File: src/rtl/prescale_detector_if.sv
// Bus between the prescale detector and its environment:
// divided-clock tick stream in, recovered one-hot prescale code out.
interface prescale_detector_if;
  logic       en;
  logic       tick;
  logic [5:0] prescale;
  logic       valid;
  logic       err;

  modport master (output en, output tick, input prescale, input valid, input err);
  modport slave  (input en, input tick, output prescale, output valid, output err);
endinterface

File: src/rtl/prescale_detector.sv
// Recovers the one-hot prescale code from a divided-clock tick stream by timing
// the interval between ticks and locking after LOCK_CNT equal legal intervals.
module prescale_detector #(
  parameter int CNT_WIDTH = 4,
  parameter int LOCK_CNT  = 2,
  parameter int TIMEOUT   = 15
) (
  input  logic               clk,
  input  logic               rst,
  prescale_detector_if.slave bus
);

  localparam int MW = $clog2(LOCK_CNT + 1);
  localparam logic [CNT_WIDTH-1:0] CNT_ONE    = CNT_WIDTH'(1);
  localparam logic [CNT_WIDTH-1:0] CNT_TMO    = CNT_WIDTH'(TIMEOUT);
  localparam logic [MW-1:0]        MATCH_ONE  = MW'(1);
  localparam logic [MW-1:0]        MATCH_LOCK = MW'(LOCK_CNT);

  typedef enum logic [1:0] {IDLE, MEASURE, LOCKED} state_t;

  state_t               state, state_d;
  logic [CNT_WIDTH-1:0] cnt, cnt_d;
  logic [CNT_WIDTH-1:0] cand, cand_d;
  logic [MW-1:0]        match, match_d;
  logic [5:0]           prescale_r, prescale_d;
  logic                 valid_r, valid_d;
  logic                 err_r, err_d;

  function automatic logic is_legal(input logic [CNT_WIDTH-1:0] iv);
    return (iv == CNT_WIDTH'(1)) || (iv == CNT_WIDTH'(2)) ||
           (iv == CNT_WIDTH'(4)) || (iv == CNT_WIDTH'(8));
  endfunction

  function automatic logic [5:0] code_of(input logic [CNT_WIDTH-1:0] iv);
    logic [5:0] c;
    c = 6'b100000;
    if (iv == CNT_WIDTH'(2))      c = 6'b010000;
    else if (iv == CNT_WIDTH'(4)) c = 6'b001000;
    else if (iv == CNT_WIDTH'(8)) c = 6'b000100;
    return c;
  endfunction

  always_ff @(posedge clk) begin
    if (rst) begin
      state      <= IDLE;
      cnt        <= '0;
      cand       <= '0;
      match      <= '0;
      prescale_r <= 6'b100000;
      valid_r    <= 1'b0;
      err_r      <= 1'b0;
    end else begin
      state      <= state_d;
      cnt        <= cnt_d;
      cand       <= cand_d;
      match      <= match_d;
      prescale_r <= prescale_d;
      valid_r    <= valid_d;
      err_r      <= err_d;
    end
  end

  // cnt holds the cycles since the last tick, so on a tick it is the interval itself.
  always_comb begin
    state_d    = state;
    cnt_d      = cnt;
    cand_d     = cand;
    match_d    = match;
    prescale_d = prescale_r;
    valid_d    = valid_r;
    err_d      = 1'b0;

    if (!bus.en) begin
      state_d = IDLE;
      valid_d = 1'b0;
      match_d = '0;
      cnt_d   = '0;
    end else if (state == IDLE) begin
      cnt_d = '0;
      if (bus.tick) begin
        cnt_d   = CNT_ONE;
        match_d = '0;
        state_d = MEASURE;
      end
    end else if (!bus.tick) begin
      if (cnt == CNT_TMO) begin
        err_d   = 1'b1;
        valid_d = 1'b0;
        match_d = '0;
        cnt_d   = '0;
        state_d = IDLE;
      end else begin
        cnt_d = cnt + CNT_ONE;
      end
    end else begin
      cnt_d = CNT_ONE;
      if (!is_legal(cnt)) begin
        err_d   = 1'b1;
        match_d = '0;
        valid_d = 1'b0;
        state_d = MEASURE;
      end else begin
        if (cnt == cand) begin
          if (match != MATCH_LOCK) match_d = match + MATCH_ONE;
        end else begin
          cand_d  = cnt;
          match_d = MATCH_ONE;
          if (state == LOCKED) begin
            valid_d = 1'b0;
            state_d = MEASURE;
          end
        end
        // Only a measuring detector may lock; a locked one that just lost its ratio must re-measure.
        if (state == MEASURE && match_d == MATCH_LOCK) begin
          prescale_d = code_of(cand_d);
          valid_d    = 1'b1;
          state_d    = LOCKED;
        end
      end
    end
  end

  assign bus.prescale = prescale_r;
  assign bus.valid    = valid_r;
  assign bus.err      = err_r;

endmodule

File: src/flat_wrapper.sv
// flat-port wrapper written by rule: the top's interface ports become plain ports
module prescale_detector_flat 
#(
  parameter int CNT_WIDTH = 4,
  parameter int LOCK_CNT  = 2,
  parameter int TIMEOUT   = 15
)
  (clk, rst, bus_en, bus_tick, bus_prescale, bus_valid, bus_err);
  prescale_detector_if bus_i ();
  input  logic clk;
  input  logic rst;
  input wire logic [$bits(bus_i.en)-1:0] bus_en;
  input wire logic [$bits(bus_i.tick)-1:0] bus_tick;
  output wire logic [$bits(bus_i.prescale)-1:0] bus_prescale;
  output wire logic [$bits(bus_i.valid)-1:0] bus_valid;
  output wire logic [$bits(bus_i.err)-1:0] bus_err;
  assign bus_i.en = bus_en;
  assign bus_i.tick = bus_tick;
  assign bus_prescale = bus_i.prescale;
  assign bus_valid = bus_i.valid;
  assign bus_err = bus_i.err;
  prescale_detector #(.CNT_WIDTH(CNT_WIDTH), .LOCK_CNT(LOCK_CNT), .TIMEOUT(TIMEOUT)) u_core (.clk(clk), .rst(rst), .bus(bus_i));
endmodule
File: config.mk
export PLATFORM = ihp-sg13g2
export DESIGN_NAME = prescale_detector_flat
export DESIGN_NICKNAME = d
export VERILOG_FILES = /design/src/rtl/prescale_detector_if.sv /design/src/rtl/prescale_detector.sv /design/src/flat_wrapper.sv
export SDC_FILE = /design/constraint.sdc
export NUM_CORES = 1
export LEC_CHECK = 0
export BUFFER_PORTS_ARGS = -buffer_cell sg13g2_buf_2
export CAP_MARGIN = 10
export CORE_MARGIN = 25
export CORE_UTILIZATION = 40
export DETAILED_ROUTE_END_ITERATION = 8
export PLACE_DENSITY_LB_ADDON = 0.05
export SLEW_MARGIN = 20
export SYNTH_ARGS = -nofsm -noshare
export SYNTH_HDL_FRONTEND = slang
export SYNTH_SLANG_ARGS = --single-unit
File: constraint.sdc
create_clock -name clk -period 1.6 [get_ports clk]
set_clock_uncertainty 0.05 [all_clocks]
set_input_delay 0.16 -clock clk [delete_from_list [all_inputs] [get_ports clk]]
set_output_delay 0.16 -clock clk [all_outputs]
set_load 0.01 [all_outputs]
# After elaboration in Yosys (flattened, before gate mapping)
# Index checks and enable logic that the tools add are counted.
# word_totals
reg_bits	20
input_bits	4
out_inout_bits	8
wordCells	81
# classes
add_sub_neg	2
n_eq_ne	18
n_mux	39
n_bitwise	2
n_reduce_logical	13
# op_table
operator	count
$mux 2	18
$mux 4	8
$mux 6	3
$eq 4x4->1 const B	3
$reduce_and 4->1	3
$mux 1	10
$ne 5x4->1 const B	2
$eq 4x2->1 const B	2
$eq 4x3->1 const B	2
$ne 4x4->1 const B	2
$reduce_and 5->1	1
$add 4x1->4 const B	1
$eq 2x2->1 const B	2
$eq 4x1->1 const B	1
$eq 4x4->1	1
$ne 2x2->1 const B	2
$logic_or 1x1->1	3
$reduce_or 3->1	1
$add 2x1->2 const B	1
$eq 2x1->1 const B	1
$logic_not 2->1	1
$not 1->1	2
$reduce_and 2->1	1
$reduce_bool 2->1	1
other kinds (2)	2

# Longest topological paths before layout
# Gate-level depths: netlist of the first run.
# depth
ltp_word	14
mapped_depth	7
depth_no_buf	5

# Least setup slack after synthesis of the first run
# Ideal clock, no wire load.
# synth_timing
kind	register to register
start	reg u_core.cnt[3]
end	reg u_core.valid_r, in the netlist u_core.bus.valid
setup_time_ps	128
arrival_time_ps	1025
t_required_ps	1422
setup_slack_ps	397
path_stages_with_launch	7
n_path_buf	1
synth_period_minus_slack_ps	1203
path_cell_list	dfrbpq_1 -> buf_16 -> xnor2_1 -> nand4_1 -> a221oi_1 -> o21ai_1 -> a21oi_1
# synth_via
elab_chain_cells	11
elab_cells_between_ends	23
cone_classes	eq/ne (9); mux (8); reduce/logical (6)
# synth_rtl
element	line_no	rtl
start: declaration	prescale_detector.sv:22	logic [CNT_WIDTH-1:0] cnt, cnt_d;
start signal: assignment	prescale_detector.sv:54	cnt <= cnt_d;
$eq 4x4->1	prescale_detector.sv:103	if (cnt == cand) begin
$mux 2	prescale_detector.sv:103	
$mux 2	prescale_detector.sv:97	if (!is_legal(cnt)) begin
$mux 2	prescale_detector.sv:85	end else if (!bus.tick) begin
$mux 2	prescale_detector.sv:78	end else if (state == IDLE) begin
$mux 2	prescale_detector.sv:73	if (!bus.en) begin
$eq 2x2->1	prescale_detector.sv:114	if (state == MEASURE && match_d == MATCH_LOCK) begin
$logic_and 1x1->1	prescale_detector.sv:114	
$mux 1	prescale_detector.sv:114	
$mux 1	prescale_detector.sv:97	
$mux 1	prescale_detector.sv:85	
end signal: assignment	prescale_detector.sv:58	valid_r <= valid_d;
end: declaration	prescale_detector.sv:26	logic valid_r, valid_d;
# Parallel ways exist; a longest one is shown, timed or not. The select of a mux whose other input is x is not followed.
# A chain may end at the register's enable or synchronous reset.

# Final worst setup path of the first run
# layout_timing
start	reg u_core.cnt[0]
end	reg u_core.prescale_r[2], in the netlist u_core.bus.prescale[2]
# layout_via
elab_chain_cells	10
elab_cells_between_ends	27
cone_classes	eq/ne (9); mux (13); reduce/logical (5)
# layout_rtl
element	line_no	rtl
$eq 4x4->1	prescale_detector.sv:103	
$mux 4	prescale_detector.sv:103	
$mux 4	prescale_detector.sv:97	
$mux 4	prescale_detector.sv:85	
$mux 4	prescale_detector.sv:78	
$mux 4	prescale_detector.sv:73	
$eq 4x4->1	prescale_detector.sv:39	else if (iv == CNT_WIDTH'(8)) c = 6'b000100;
$mux 6	prescale_detector.sv:39	
$mux 6	prescale_detector.sv:38	else if (iv == CNT_WIDTH'(4)) c = 6'b001000;
$mux 6	prescale_detector.sv:37	if (iv == CNT_WIDTH'(2)) c = 6'b010000;
end signal: assignment	prescale_detector.sv:57	prescale_r <= prescale_d;
end: declaration	prescale_detector.sv:25	logic [5:0] prescale_r, prescale_d;
# Parallel ways exist; a longest one is shown, timed or not. The select of a mux whose other input is x is not followed.

==> results of run 1 <==
-- critical path: stages (launching register included) --
cell and delay [ns]:
dfrbpq_1 0.24, buf_1 0.18, or3_2 0.23, a21oi_1 0.27
nand4_1 0.20, a21oi_1 0.10
-- worst max-delay path by stage --
stage | end | slack, ns | depth (start not counted)
after detailed placement | u_core.bus.prescale[2]$_SDFFE_PP0P_ | 0.24 | 5
after global routing | u_core.bus.prescale[2]$_SDFFE_PP0P_ | 0.08 | 6
after CTS | u_core.bus.prescale[2]$_SDFFE_PP0P_ | 0.21 | 5
after floorplan | u_core.bus.valid$_SDFFE_PP0P_ | 0.40 | 6
after global placement | u_core.bus.prescale[2]$_SDFFE_PP0P_ | 0.23 | 5
final | u_core.bus.prescale[2]$_SDFFE_PP0P_ | 0.21 | 5
-- cell families (layout without fill, tap and decap cells) --
group,after synthesis,count (layout),share of synthesized area
xor+xnor,9,9,0.06673
compound gates,33,33,0.1622
flops,18,18,0.4504
buf+inv,17,29,0.09175
other cells,2,20,0.007414
simple gates,47,47,0.2215
-- report_power, final --
group / internal [mW] / total [mW] / switching (mW)
Combinational: 0.00858 / 0.0329 / 0.0243
Sequential: 0.604 / 0.606 / 0.00206
Clock: 0.0657 / 0.160 / 0.0939
Total: 0.679 / 0.799 / 0.120
-- layer usage --
| layer | share of wire | global-route usage | routed length [µm] |
|---|---|---|---|
| Metal2 | 0.54 | 0.08461 | 1770 |
| Metal3 | 0.42 | 0.05400 | 1372 |
| Metal4 | 0.038 | 0 | 123 |
| Metal5 | 0 | 0 | 0 |
-- per-stage QoR --
stage | area, µm² | instances | utilization | setup slack, ns
6_report | 2126 | 156 | 0.4522 | 0.2082
5_1_grt | 2126 | 156 | 0.4522 | 0.07896
3_5_place_dp | 2070 | 149 | 0.4402 | 0.2368
4_1_cts | 2126 | 156 | 0.4522 | 0.2084
2_1_floorplan | 2088 | 144 | - | 0.3970
3_3_place_gp | 2070 | 149 | 0.4402 | 0.2301
-- sequential cells by signal, indices dropped and copies added, names as in the netlist --
name and flops:
u_core.bus.prescale 4, u_core.match 2, u_core.state 2, u_core.cand 4, u_core.bus.err 1, u_core.bus.valid 1
u_core.cnt 4
-- layout make-up --
| class | count | area, µm² |
|---|---|---|
| Inverter | 8 | 43.55 |
| Timing Repair Buffer | 14 | 117.9 |
| Sequential cell | 18 | 881.8 |
| Clock buffer | 5 | 45.36 |
| Tie cell | 20 | 145.2 |
| Fill cell | 312 | 2576 |
| Multi-Input combinational cell | 89 | 881.8 |
| Clock inverter | 2 | 10.89 |
-- cell usage in the layout, fill, tap and decap left out, types with 5 or more instances in the layout --
master,n
nand3_1,9
inv_1,10
buf_1,5
a21oi_1,20
tiehi,18
o21ai_1,9
nor2_1,5
nor4_1,5
nand2_1,13
dfrbpq_1,18
buf_2,14
xnor2_1,8
==> out/qor.txt, run 1 <==
Post-Syn Instances -> 126
Tot Pwr -> 0.7989 mW
Worst path arrival time -> 1.40 ns
Slew @ Worst Pin -> 0.3020 ns
Final ANT Viol Nets -> 0
Worst reg2reg startpoint -> u_core.cnt[0]$_SDFF_PP0_
Max-slew headroom -> 0.8795
Max-slew violation count -> 0
Unique masters post-synth -> 27
Worst Hold Endpoint -> u_core.cand[1]$_SDFFE_PP0P_
Setup Fix Bufs, Post-CTS -> 0
First-pass GRT wire length -> 5.220 mm
Top-count cell post-synth -> a21oi_1
# nets final -> 160
Area growth syn-to-layout -> 8.619%
Pins over their fanout limit -> 0
Top post-synthesis cells by count -> 20 x a21oi_1, 18 x dfrbpq_1, 13 x nand2_1
Reg2Reg Depth -> 5
Initial antenna violation count -> 0
Hold WS -> 0.1033 ns
Dpl hpwl -> 2.590 mm
Clock latency on the worst-skew pair -> 0.18 ns
Worst reg2reg path endpoint -> u_core.bus.prescale[2]$_SDFFE_PP0P_
Final Hold Viols -> 0
Core area -> 4703 µm²
Die Height -> 120.0 µm
Routability cong. -> 0.4693
Starting Density -> 0.4163
Max-Cap Viols -> 0
Yosys warns -> 1
CP Launch Type -> register
Worst Path Required -> 1.61 ns
F_max -> 718.5 MHz
CTS clk-pin slew, worst paths -> 0.05 ns
Internal reg-to-reg setup slack -> 0.21 ns
TritonCTS buffer count -> 5
Synth top area cells -> dfrbpq_1 45%, a21oi_1 9.3%, xnor2_1 5.9%
Yosys top cell by area -> dfrbpq_1
Outcome -> completed
Resize count post-CTS -> 0
Final setup viols -> 0
CTS sink cnt -> 18
Final period util -> 0.8699
Vias in the first global route -> 927
Synth top area share -> 0.4504
Tmin final -> 1.392 ns
Hold Startpoint -> rst
Die area -> 14,390 µm²
Lkg Pwr -> 162.0 nW
Vias per cell -> 5.878
CTS tree -> built
# DRC -> 0
RSZ-0062 raised after global routing -> no
Tap cells -> 0
Avg Synthesized Cell Area -> 15.54 µm²
Ports -> 12
Die X-Extent -> 120.0 µm
DR vias -> 917
Worst setup EP type -> register
Clock Path Buffers -> 2
Worst hold stages -> 2
CTS root buffer -> buf_2
WS Path Type -> reg2reg
CP Launch Point -> u_core.cnt[0]$_SDFF_PP0_
Worst vdd ir -> 0.002031 V
GRT Overall Usage -> 0.03376
Post-CTS Hold Buffers -> 0
Share of cells above drive strength 1 -> 0.1154
CP max FO -> 8
Setup TNS -> 0 ns
Grt total ovfl -> 0
Predominant post-synthesis flop cell -> dfrbpq_1
Routed len/inst -> 20.94 µm
HP Class -> in2reg
First-pass DRT Iterations -> 4
Initial drt markers -> 50
Largest net degree at the start of global routing -> 9
Buffers added on ports -> 9
Site Rows -> 18
Seq cells post-synth -> 18
Routed Wire Length -> 3.266 mm
Register area share after synthesis -> 0.4504
N_diodes -> 0
Mapped cell area -> 1958 µm²
Pwr Density -> 375.7 nW/µm²
H-tree Lvls -> 2
No activity file was read; power rests on OpenSTA's default activity.
==> run 2: changes to the inputs <==
Settings changed: CORE_AREA set to 25 25 88 91, CORE_MARGIN 25 to not set, CORE_UTILIZATION 40 to not set, CTS_BUF_LIST set to sg13g2_buf_8, DIE_AREA set to 0 0 113 116.
==> run 2 against run 1 <==
- flip-flop and latch count unchanged
- register-to-register slack better by 0.05 ns
- die area down 8.9%
- global-route usage up 0.62 points
- critical path depth unchanged
- sequential share of layout area down 1.4 points
- fmax up 3.7%
- non-clock buffer count unchanged
- final cell count unchanged
- setup slack better by 0.050 ns
- sequential power up 0.8%
- highest routed layer unchanged
==> out/qor.txt, run 2 (synthesis gave the netlist of run 1 again) <==
CTS tree -> built
Site Rows -> 17 (-1)
Post-route cell area -> 2199 µm² (+3.4%)
Clock Path Buffers -> 2 (unchanged)
Pre-CTS setup slack -> 0.2707 ns (+0.03385 ns)
Outcome -> completed
Vias per cell -> 5.679 (-3.4%)
Final ANT Viol Nets -> 0 (unchanged)
HP Class -> in2reg
N_diodes -> 0 (unchanged)
Pwr Density -> 455.9 nW/µm² (+21%)
Register area -> 881.8 µm² (unchanged)
Initial antenna violation count -> 0 (unchanged)
Die Height -> 116 µm (-3.3%)
F_max -> 745.3 MHz (+3.7%)
GRT Overall Usage -> 0.03992 (+0.006166)
Vias in the first global route -> 939 (+1.3%)
Area growth syn-to-layout -> 12.33%
Grt total ovfl -> 0 (unchanged)
Most common cell on crit path -> a21oi_1
Max-slew violation count -> 0 (unchanged)
Die X-Extent -> 113 µm (-5.8%)
Crit path max-delay family -> compound AO/OA/AOI/OAI gates
CTS sink cnt -> 18 (unchanged)
CP Cell Sequence -> nor2_1 -> o21ai_1 -> a21oi_1 -> nand4_1 -> a21oi_1
Fin worst setup slack -> 0.2583 ns (+0.05014 ns)
Initial drt markers -> 66 (+32%)
Resize count post-CTS -> 0 (unchanged)
CP max FO -> 8 (unchanged)
Worst setup EP type -> register
Setup TNS -> 0 ns (unchanged)
Slew @ Worst Pin -> 0.3024 ns (+0.0003717 ns)
H-tree Lvls -> 2 (unchanged)
Lkg Pwr -> 120.2 nW (-26%)
Worst vdd ir -> 0.004325 V (+110%)
Core area -> 4010 µm² (-15%)
Max-slew headroom -> 0.8794 (about the same)
Worst Path Required -> 1.56 ns (-0.05 ns)
Worst path bufs/invs -> 0 (-1)
First-pass DRT Iterations -> 4 (unchanged)
Placed cell area -> 2070 µm² (unchanged)
Fill cells -> 235 (-25%)
Tap cells -> 0 (unchanged)
Routed Wire Length -> 3.364 mm (+3.0%)
First-pass GRT wire length -> 5.695 mm (+9.1%)
CTS clk-pin slew, worst paths -> 0.03 ns (-0.02 ns)
Routed len/inst -> 21.56 µm (+3.0%)
Most common cell after layout, fill and taps aside -> a21oi_1
CP Launch Type -> register
WS Path Type -> reg2reg
Dpl hpwl -> 2.597 mm (+0.28%)
Commonest cells after routing, fill and taps aside -> 20 x a21oi_1, 18 x dfrbpq_1, 18 x tiehi, 13 x nand2_1, 10 x inv_1
Fin cells -> 156 (unchanged)
Final Hold Viols -> 0 (unchanged)
Starting Density -> 0.4882 (+0.07195)
Multi-input gate area -> 881.8 µm² (unchanged)
Routability cong. -> 0.4705 (+0.26%)
# nets final -> 160 (unchanged)
Buffers added on ports -> 9 (unchanged)
Final design utilization -> 0.5484 (+0.09626)
CP max stage delay -> 0.29 ns (+0.02 ns)
CTS root buffer -> buf_8
RSZ-0062 raised after global routing -> no
Share of cells above drive strength 1 -> 0.1154 (unchanged)
Placed cell count -> 149 (unchanged)
Final period util -> 0.8386 (-0.03134)
Post-CTS Hold Buffers -> 0 (unchanged)
Largest net degree at the start of global routing -> 9 (unchanged)
Ports -> 12 (unchanged)
Die area -> 13,110 µm² (-8.9%)
Worst path arrival time -> 1.30 ns (-0.10 ns)
Pins over their fanout limit -> 0 (unchanged)
Tot Pwr -> 1.002 mW (+25%)
# DRC -> 0 (unchanged)
Final setup viols -> 0 (unchanged)
TritonCTS buffer count -> 5 (unchanged)
Clock latency on the worst-skew pair -> 0.14 ns (-0.04 ns)
Hold WS -> 0.1419 ns (+0.03858 ns)
Slowest CP cell -> a21oi_1
Internal reg-to-reg setup slack -> 0.26 ns (+0.05 ns)
DR vias -> 886 (-3.4%)
Setup Fix Bufs, Post-CTS -> 0 (unchanged)
Max-Cap Viols -> 0 (unchanged)
Tmin final -> 1.342 ns (-0.05014 ns)
[run 2: cell count changes in the layout (fill, tap and decap cells not counted)]
cell,delta
buf_2,-5
buf_8,+5
[run 2: worst paths after layout]
check / to / from / cells after the start
worst max-delay path: u_core.bus.prescale[2]$_SDFFE_PP0P_ / u_core.cnt[2]$_SDFF_PP0_ / 5
worst max register to register: u_core.bus.prescale[2]$_SDFFE_PP0P_ / u_core.cnt[2]$_SDFF_PP0_ / 5
worst min register to register: u_core.bus.prescale[2]$_SDFFE_PP0P_ / u_core.bus.prescale[2]$_SDFFE_PP0P_ / 2
worst min-delay path: u_core.cnt[2]$_SDFF_PP0_ / bus_tick / 2
[run 2: where the power goes]
| part | switching, mW | total [mW] | internal [mW] |
|---|---|---|---|
| clock network | 0.125 | 0.358 | 0.234 |
| registers | 0.00213 | 0.611 | 0.609 |
| logic | 0.0246 | 0.0331 | 0.00857 |
[run 2: area by class of cell]
cell class | count | area share
Tie cell | 20 | 0.06601
Sequential cell | 18 | 0.4010
Inverter | 8 | 0.01980
Clock inverter | 2 | 0.004951
Timing Repair Buffer | 14 | 0.05363
Clock buffer | 5 | 0.05363
Multi-Input combinational cell | 89 | 0.4010
[run 2: per-layer routing]
| metal | track usage | routed length [µm] | vias up |
|---|---|---|---|
| Metal1 | - | - | 488 |
| Metal2 | 0.1006 | 1925 | 394 |
| Metal3 | 0.06271 | 1422 | 4 |
| Metal4 | 0 | 16 | 0 |
| Metal5 | 0 | 0 | - |
